===== src/rtl/alarme_pkg.sv =====
// Shared state encoding and width helper for the seatbelt warning controller.
package alarme_pkg;

  localparam logic [1:0] ST_IDLE   = 2'd0;
  localparam logic [1:0] ST_GRACE  = 2'd1;
  localparam logic [1:0] ST_ALERT  = 2'd2;
  localparam logic [1:0] ST_REMIND = 2'd3;

  typedef enum logic [1:0] {
    IDLE   = ST_IDLE,
    GRACE  = ST_GRACE,
    ALERT  = ST_ALERT,
    REMIND = ST_REMIND
  } state_t;

  function automatic int clog2w(input int n);
    return (n > 1) ? $clog2(n) : 1;
  endfunction

endpackage


===== src/rtl/alarme_tick.sv =====
// Timing prescaler: one-cycle tick every TICK_DIV clocks, restartable
// with a synchronous clear.
module alarme_tick
  import alarme_pkg::*;
#(
  parameter int TICK_DIV = 1000
) (
  input  logic clk,
  input  logic rst_n,
  input  logic clr,
  output logic tick
);

  localparam int PW = clog2w(TICK_DIV);
  localparam logic [PW-1:0] LAST = PW'(TICK_DIV - 1);

  logic [PW-1:0] pcnt;

  assign tick = (pcnt == LAST);

  always_ff @(posedge clk or negedge rst_n) begin
    if (!rst_n) begin
      pcnt <= '0;
    end else if (clr || tick) begin
      pcnt <= '0;
    end else begin
      pcnt <= pcnt + 1'b1;
    end
  end

endmodule


===== src/rtl/alarme_ctrl.sv =====
// Seatbelt warning sequencer: IDLE -> GRACE -> ALERT (blink+buzzer) -> REMIND.
// Optional belt debounce with macro ALARME_DEBOUNCE_EN.
module alarme_ctrl
  import alarme_pkg::*;
#(
  parameter int TICK_DIV         = 1000,
  parameter int GRACE_TICKS      = 5,
  parameter int ALERT_TICKS      = 30,
  parameter int BLINK_HALF_TICKS = 1,
  parameter int DEB_CYCLES       = 16
) (
  input  logic       clk,
  input  logic       rst_n,
  input  logic       moto,
  input  logic       cinto,
  input  logic       igni,
  output logic       luz,
  output logic       bip,
  output logic [1:0] estado
);

  if (TICK_DIV < 1 || GRACE_TICKS < 1 || ALERT_TICKS < 1 ||
      BLINK_HALF_TICKS < 1 || DEB_CYCLES < 1) begin : g_bad_param
    $error("alarme_ctrl: all parameters must be >= 1");
  end

  localparam int MAX_GA = (GRACE_TICKS > ALERT_TICKS) ?
                          GRACE_TICKS : ALERT_TICKS;
  localparam int MAXT = (MAX_GA > BLINK_HALF_TICKS) ?
                        MAX_GA : BLINK_HALF_TICKS;
  localparam int TW = $clog2(MAXT) + 1;

  localparam logic [TW-1:0] G_LAST = TW'(GRACE_TICKS - 1);
  localparam logic [TW-1:0] A_LAST = TW'(ALERT_TICKS - 1);
  localparam logic [TW-1:0] B_LAST = TW'(BLINK_HALF_TICKS - 1);

  logic [2:0] sync1;
  logic [2:0] sync2;
  logic       moto_s;
  logic       cinto_s;
  logic       igni_s;
  logic       cinto_f;
  logic       cond;

  always_ff @(posedge clk or negedge rst_n) begin
    if (!rst_n) begin
      sync1 <= '0;
      sync2 <= '0;
    end else begin
      sync1 <= {moto, cinto, igni};
      sync2 <= sync1;
    end
  end

  assign moto_s  = sync2[2];
  assign cinto_s = sync2[1];
  assign igni_s  = sync2[0];

`ifdef ALARME_DEBOUNCE_EN
  localparam int DW = clog2w(DEB_CYCLES) + 1;
  localparam logic [DW-1:0] D_LAST = DW'(DEB_CYCLES - 1);

  logic [DW-1:0] dcnt;

  // Belt state follows only after DEB_CYCLES consecutive disagreeing cycles.
  always_ff @(posedge clk or negedge rst_n) begin
    if (!rst_n) begin
      dcnt    <= '0;
      cinto_f <= 1'b0;
    end else if (cinto_s == cinto_f) begin
      dcnt <= '0;
    end else if (dcnt == D_LAST) begin
      dcnt    <= '0;
      cinto_f <= cinto_s;
    end else begin
      dcnt <= dcnt + 1'b1;
    end
  end
`else
  assign cinto_f = cinto_s;
`endif

  assign cond = moto_s & ~cinto_f & igni_s;

  state_t        state;
  state_t        nxt;
  logic [TW-1:0] tcnt;
  logic [TW-1:0] bcnt;
  logic          phase;
  logic          phase_nxt;
  logic          go;
  logic          flip;
  logic          tick;

  alarme_tick #(
    .TICK_DIV(TICK_DIV)
  ) u_tick (
    .clk  (clk),
    .rst_n(rst_n),
    .clr  (go),
    .tick (tick)
  );

  // Loss of cond always wins over a same-cycle expiry tick.
  always_comb begin
    nxt = state;
    case (state)
      IDLE:    if (cond) nxt = GRACE;
      GRACE:   if (!cond) nxt = IDLE;
               else if (tick && tcnt == G_LAST) nxt = ALERT;
      ALERT:   if (!cond) nxt = IDLE;
               else if (tick && tcnt == A_LAST) nxt = REMIND;
      REMIND:  if (!cond) nxt = IDLE;
      default: nxt = IDLE;
    endcase
  end

  assign go        = (nxt != state);
  assign flip      = (state == ALERT) && tick && (bcnt == B_LAST);
  assign phase_nxt = go ? 1'b1 : (phase ^ flip);

  always_ff @(posedge clk or negedge rst_n) begin
    if (!rst_n) begin
      state <= IDLE;
      tcnt  <= '0;
      bcnt  <= '0;
      phase <= 1'b0;
      luz   <= 1'b0;
      bip   <= 1'b0;
    end else begin
      state <= nxt;
      phase <= phase_nxt;
      if (go) begin
        tcnt <= '0;
        bcnt <= '0;
      end else if (tick) begin
        if (tcnt != '1) tcnt <= tcnt + 1'b1;
        if (state == ALERT) bcnt <= flip ? '0 : bcnt + 1'b1;
      end
      luz <= (nxt == ALERT) ? phase_nxt : (nxt != IDLE);
      bip <= (nxt == ALERT) & phase_nxt;
    end
  end

  assign estado = state;

endmodule


===== config.mk =====
export PLATFORM = ihp-sg13g2
export DESIGN_NAME = alarme_ctrl
export DESIGN_NICKNAME = d
export VERILOG_FILES = /design/src/rtl/alarme_pkg.sv /design/src/rtl/alarme_tick.sv /design/src/rtl/alarme_ctrl.sv
export SDC_FILE = /design/constraint.sdc
export NUM_CORES = 1
export LEC_CHECK = 0
export BUFFER_PORTS_ARGS = -buffer_cell sg13g2_buf_2
export CAP_MARGIN = 40
export CORE_MARGIN = 22
export CORE_UTILIZATION = 40
export CTS_CLUSTER_SIZE = 5
export DETAILED_ROUTE_END_ITERATION = 10
export PLACE_DENSITY_LB_ADDON = 0.12
export SLEW_MARGIN = 25
export SYNTH_ARGS = -nofsm -noshare
export SYNTH_HDL_FRONTEND = slang
export SYNTH_SLANG_ARGS = --single-unit

===== constraint.sdc =====
create_clock -name clk -period 1.4 [get_ports clk]
set_clock_uncertainty 0.05 [all_clocks]
set_input_delay 0.07 -clock clk [delete_from_list [all_inputs] [get_ports clk]]
set_output_delay 0.07 -clock clk [all_outputs]
set_load 0.03 [all_outputs]

==> results.md, run 1 <==
- Commonest cells in the netlist: 33 x dfrbpq_1, 15 x nor2_1, 11 x nand2_1, 11 x xnor2_1, 10 x nor2_2
- Yosys Warn Count: 1
- Pwr/cell area: 597 nW/um^2
- Fillers: around 430
- # nets final: 196
- Startpoint types: flop
- Grt ovf: 0
- Clock tree buffer depth: 2
- Post-Syn Area: roughly 3000 sq um
- DRT iter0 DRCs: 43
- Register area share after synthesis: between 50% and 60%
- Hold slack: approximately 140 ps
- Vert. Die Dim: roughly 130 um
- Largest net degree at the start of global routing: 9
- Routed vias: 1184
- Clock sink total: 33
- Post-synth cell types: 28
- Die area: about 17000 sq um
- Tcrit/Tclk final: around 94%
- Core area: 7110 sq um
- Diodes inserted: 0
- Predominant post-synthesis flop cell: dfrbpq_1
- Area leader, netlist: dfrbpq_1
- Hold Crit Class: flop to flop
- Max IR drop VDD: between 10 and 15 mV
- Initial antenna violation count: 0
- Final max-slew violation count: 0
- Net switching power figure: roughly 300 uW
- F_max: 763 MHz
- I/O Pins: 9
- #FFs+latches synth: 33
- Number of global-route vias before repair: between 1000 and 1500
- Endpoint, Worst Hold: sync2[2]$_DFF_PN0_
- IO buf count: 8
- Max-fanout violation count: 0
- Finished Cell Area: 3250 sq um
- DR WL Metal4: around 150 um
- Leakage power: 254 nW
- DRT antenna net count: 0
- Skew-Pair Late Insertion Delay: between 200 and 250 ps
- Starting Density: 41.5%
- First-pass GRT wire length: 7.34 mm
- Detailed-route DRC error count: 0
- Area Growth Syn to Fin: 10.1%
- Clk slew on worst S/H paths: about 40 ps
- RD Place Congestion: around 0.47
- Synth top area share: between 50 and 60%
- Logic pwr share: 5.5%
- Shortest period the worst path allows: about 1300 ps
- Fin util: between 40% and 50%
- Internal: about 1.6 mW
- Reg power frac: between 70% and 80%
- HP Start: sync1[2]$_DFF_PN0_
- Well Taps: 0
- Row count: 22
- PnR Total Power: 1.94 mW
- FF-to-FF path depth: 6
- CTS Buf Count: 9
- CTS root buf: buf_4
- Status: completed
- Worst-path fanout max: 6
- H-tree levels: 3
- Metal2 Wirelength: ~2.3 mm
- Synth area leaders: dfrbpq_1 55%, xnor2_1 5.4%, nor2_1 3.7%
- Reg-to-Reg End: tcnt[1]$_DFFE_PN0P_
- Final hold violation count: 0
- FF-to-FF Start: u_tick.pcnt[0]$_DFF_PN0_
- Slew margin rel.: just over 90%
- Die width: about 130 um
- Post-Route WL: about 4.3 mm
- Setup Viol. Count Final: 0
- Most frequent cell after synthesis: dfrbpq_1
- First-pass DRT Iterations: 4
- Max-cap violation count: 0
- Metal3 WL: ~1.9 mm
- Crit end category: flop
- Category of the most critical setup path: flop to flop
- Hold Path Stages: 0
- FF-to-FF setup slack: a little under 90 ps
- Setup tns final: 0 ps
- Synthesized area per cell: about 19 sq um
- Post-Synthesis Cells: approximately 160
- Worst slew pin tran: around 230 ps
- CTS tree: done
- Synth Net Count: 164
- Drt wl/cell: 21.9 um
- Critical Path RT: between 1000 and 1500 ps
- Dpl cell area: between 3000 and 4000 sq um
- Total track usage: ~3.9%
- Critical Path AT: 1370 ps
- Share of cells above drive strength 1: between 10% and 20%
- Sw Ratio: 15.7%
- Post-DP HPWL: approximately 3.1 mm
- Vias per inst: roughly 6.0
- Clock Power Share: around a quarter
==> cell families (layout without fill, tap and decap cells) <==
logic type                count (synthesis)  in the layout  synth area share (%)
and+or+nand+nor                          82             82                  26.8
DFF                                      33             33                  54.8
xor gates and xnor gates                 18             18                  8.86
buffers and inverters                    14             51                  5.35
AOI/OAI and AO/OA                        11             11                  3.57
muxes                                     1              1                 0.615
==> worst max path at each step <==
stage                                      to  depth (start not counted)  slack [ps]                startpoint
after global placement    tcnt[4]$_DFFE_PN0P_                          6         100  u_tick.pcnt[5]$_DFF_PN0_
after detailed placement  bcnt[1]$_DFFE_PN0P_                          6          70  u_tick.pcnt[0]$_DFF_PN0_
after floorplan           bcnt[4]$_DFFE_PN0P_                          9         140  u_tick.pcnt[0]$_DFF_PN0_
final                     tcnt[1]$_DFFE_PN0P_                          6          90  u_tick.pcnt[0]$_DFF_PN0_
after global routing      tcnt[2]$_DFFE_PN0P_                          6        -0.6  u_tick.pcnt[0]$_DFF_PN0_
after CTS                 bcnt[1]$_DFFE_PN0P_                          6          50  u_tick.pcnt[0]$_DFF_PN0_
==> registers in the layout, indices dropped and copies added, names as in the netlist <==
register / cells
bip: 1
bcnt: 6
sync2: 3
sync1: 3
luz: 1
u_tick.pcnt: 10
phase: 1
tcnt: 6
estado: 2
==> timing repair <==
item	in CTS	in global routing
setup buffers	0	1
resized for setup	0	3
hold buffers	3	0
hold endpoints to repair	3	0
endpoints found under the setup margin	0	11
==> power by group through the flow <==
stage | clock, mW | combinational [mW] | sequential, mW
after floorplan | 0 | 0.0787 | 1.37
after global placement | 0 | 0.0991 | 1.37
after detailed placement | 0 | 0.102 | 1.37
after CTS | 0.496 | 0.108 | 1.36
after global routing | 0.543 | 0.118 | 1.36
final | 0.473 | 0.106 | 1.36
==> cell usage in the layout, fill, tap and decap left out, drive strengths merged, types with 2 or more instances in the layout <==
cell type / n
dfrbpq: 33
buf: 32
nor2: 25
inv: 16
nand2: 11
xnor2: 11
nand3: 9
nand4: 8
xor2: 7
o21ai: 5
nor4: 5
a21oi: 5
and3: 5
nor2b: 4
and2: 4
and4: 3
nor3: 3
dlygate4sd3: 3
or4: 2
==> final cells by class <==
class / count / area [sq um] / share of cell area, %
flip-flops and latches: 33 / 1620 / 49.8
multi-input cells: 112 / 1180 / 36.2
repair buffers: 26 / 238 / 7.32
clock buffers: 9 / 131 / 4.02
inverters: 9 / 49.0 / 1.51
clock inverters: 7 / 38.1 / 1.17
==> layer usage <==
metal / part of all wire, % / track usage, % / vias to the layer above
Metal1: - / - / 643
Metal2: 53 / 9.72 / 511
Metal5: 0 / 0 / -
Metal3: 44 / 6.21 / 30
Metal4: 3.5 / 0.109 / 0
==> metrics by stage <==
step,cells,setup slack (ps)
global route,196,-0.578
CTS,195,51.8
floorplan,159,137
finish,196,89.1
detailed placement,176,66.1
global placement,176,102
==> worst max-delay path, cell delays in order (launching register included) <==
cell,delay (ps)
dfrbpq_1,230
and3_1,210
and4_1,200
nand4_1,180
nand3_1,120
buf_2,160
nor2_2,50
Note: power is estimated with default switching activity, not from simulation.
==> run 2: changes to the inputs <==
--- a/config.mk
+++ b/config.mk
@@ -5,9 +5,9 @@
 export SDC_FILE = /design/constraint.sdc
 export NUM_CORES = 1
 export LEC_CHECK = 0
-export BUFFER_PORTS_ARGS = -buffer_cell sg13g2_buf_2
+export BUFFER_PORTS_ARGS = -buffer_cell sg13g2_buf_1
 export CAP_MARGIN = 40
-export CORE_MARGIN = 22
+export CORE_MARGIN = 24
 export CORE_UTILIZATION = 40
 export CTS_CLUSTER_SIZE = 5
 export DETAILED_ROUTE_END_ITERATION = 10
==> results.md, run 2 (synthesized netlist as in run 1, its figures left out) <==
- Post-Route WL: 4.52 mm
- Fin util: a little under half
- Shortest period the worst path allows: roughly 1300 ps
- Hold Crit Class: primary input to asynchronous set/reset pin
- Max-fanout violation count: 0
- Worst-path fanout max: 5
- H-tree levels: 3
- DR WL Metal4: ~170 um
- First-pass GRT wire length: 7.39 mm
- Final max-slew violation count: 0
- Commonest non-fill, non-tap cell in the layout: dfrbpq_1
- F_max: about 760 MHz
- FF-to-FF setup slack: slightly below 90 ps
- Setup Viol. Count Final: 0
- Inst Count DP: roughly 180
- Status: completed
- CTS root buf: buf_4
- FF-to-FF Start: u_tick.pcnt[5]$_DFF_PN0_
- DRT antenna net count: 0
- Reg power frac: 69.5%
- Max reg flops: 10
- DRT iter0 DRCs: 97
- Unrepaired setup endpoints after global routing: false
- Starting Density: 41.5%
- FF-to-FF path depth: 6
- Top Metal Used: Metal4
- Crit. Startpoint: u_tick.pcnt[5]$_DFF_PN0_
- Largest net degree at the start of global routing: 9
- Detailed-route DRC error count: 0
- Logic pwr share: between 5 and 6%
- Well Taps: 0
- Category of the most critical setup path: flop to flop
- Area Growth Syn to Fin: 9.90%
- Share of cells above drive strength 1: a little over an eighth
- Leakage power: between 200 and 300 nW
- Final hold violation count: 0
- Levels on crit path: 6
- Grt ovf: 0
- Crit path buf inv count: 1
- Vias per inst: just over 6
- Routed vias: 1206
- # nets final: approximately 200
- Largest Register: u_tick.pcnt
- Max IR drop VDD: approximately 5.1 mV
- Critical Path RT: between 1000 and 1500 ps
- Skew-Pair Late Insertion Delay: roughly 230 ps
- Metal3 WL: between 1.5 and 2 mm
- Sw Ratio: ~17%
- Net switching power figure: 324 uW
- First-pass DRT Iterations: 4
- Row count: 22
- Drt wl/cell: approximately 23 um
- Slew margin rel.: 90.1%
- Die width: ~130 um
- Startpoint types: flop
- Pwr/cell area: about 600 nW/um^2
- Clock Power Share: 25.1%
- Clock tree buffer depth: 2
- CP top delay family: simple AND/OR/NAND/NOR gates
- Clock sink total: 33
- Total track usage: under 10%
- I/O Pins: 9
- Crit end category: flop
- RD Place Congestion: about 0.48
- CP max stage cell: dfrbpq_1
- Tcrit/Tclk final: ~94%
- Initial antenna violation count: 0
- IO buf count: 8
- Post-DP HPWL: between 3 and 4 mm
- Clk slew on worst S/H paths: approximately 40 ps
- Die area: roughly 18000 sq um
- Vert. Die Dim: around 130 um
- Number of global-route vias before repair: roughly 1200
- Worst slew pin tran: between 200 and 250 ps
- Crit-path cells: and3_2, and4_1, nand4_1, nand3_1, buf_1, nor2_1
- Metal2 Wirelength: between 2 and 2.5 mm
- Reg-to-Reg End: bcnt[1]$_DFFE_PN0P_
- Core area: approximately 7100 sq um
- Top flop regs: u_tick.pcnt: 10 flops, bcnt: 6 flops, tcnt: 6 flops
- Internal: about 1.6 mW
- Diodes inserted: 0
- CTS Buf Count: 9
- CTS tree: done
- Postcts setup bufs: 0
- Most frequent cells in the layout: 33 x dfrbpq_1, 19 x buf_1, 16 x inv_1
- Max-cap violation count: 0
- Critical Path End: bcnt[1]$_DFFE_PN0P_
- Max stage delay on crit path: about 220 ps
- Critical Path AT: between 1000 and 1500 ps
- Cell Count, Final, Fillers Out: between 150 and 200
- Setup tns final: 0 ps
[run 2: cell types whose count changed in the layout (fill, tap and decap cells not counted)]
cell    change
and3_1      -1
and3_2      +1
buf_1       +8
buf_2       -7
[run 2: cell type report]
class                           instances  area, sq um
Fill cell                             440         3860
Sequential cell                        33         1620
Multi-Input combinational cell        112         1180
Timing Repair Buffer                   27          232
Clock buffer                            9          131
Inverter                                9         49.0
Clock inverter                          7         38.1
[run 2: worst min-delay path by stage]
stage,from,end,cells past startpoint
finish,rst_n,u_tick.pcnt[1]$_DFF_PN0_,1
global route,rst_n,u_tick.pcnt[1]$_DFF_PN0_,1
CTS,rst_n,u_tick.pcnt[1]$_DFF_PN0_,1
detailed placement,cinto,sync1[1]$_DFF_PN0_,1
global placement,igni,sync1[0]$_DFF_PN0_,1
floorplan,igni,sync1[0]$_DFF_PN0_,0
[run 2: metal layers]
metal / vias up / track usage [%]
Metal5: - / 0
Metal3: 19 / 5.58
Metal2: 545 / 10.3
Metal1: 642 / -
Metal4: 0 / 0.182
[run 2: stage by stage]
stage                     hold WS (ps)  setup slack (ps)  cell area [sq um]  power, mW
after floorplan                   52.2               137               2950       1.45
after global placement             105              98.3               3020       1.47
after detailed placement           108              42.8               3020       1.47
after CTS                          122              26.4               3240       1.97
after global routing               138              3.25               3240       2.03
final                              114              86.6               3240       1.96
[run 2: timing repair]
action / CTS / global route
hold buffers: 3 / 0
hold endpoints to repair: 3 / 0
setup endpoints to repair: 0 / 16
resized for setup: 0 / 5
[run 2: power by group through the flow]
| stage | sequential, mW | combinational [mW] | clock [mW] |
|---|---|---|---|
| after floorplan | 1.37 | 0.0787 | 0 |
| after global routing | 1.37 | 0.119 | 0.543 |
| after global placement | 1.37 | 0.0962 | 0 |
| after CTS | 1.36 | 0.105 | 0.507 |
| after detailed placement | 1.38 | 0.0981 | 0 |
| final | 1.36 | 0.105 | 0.491 |
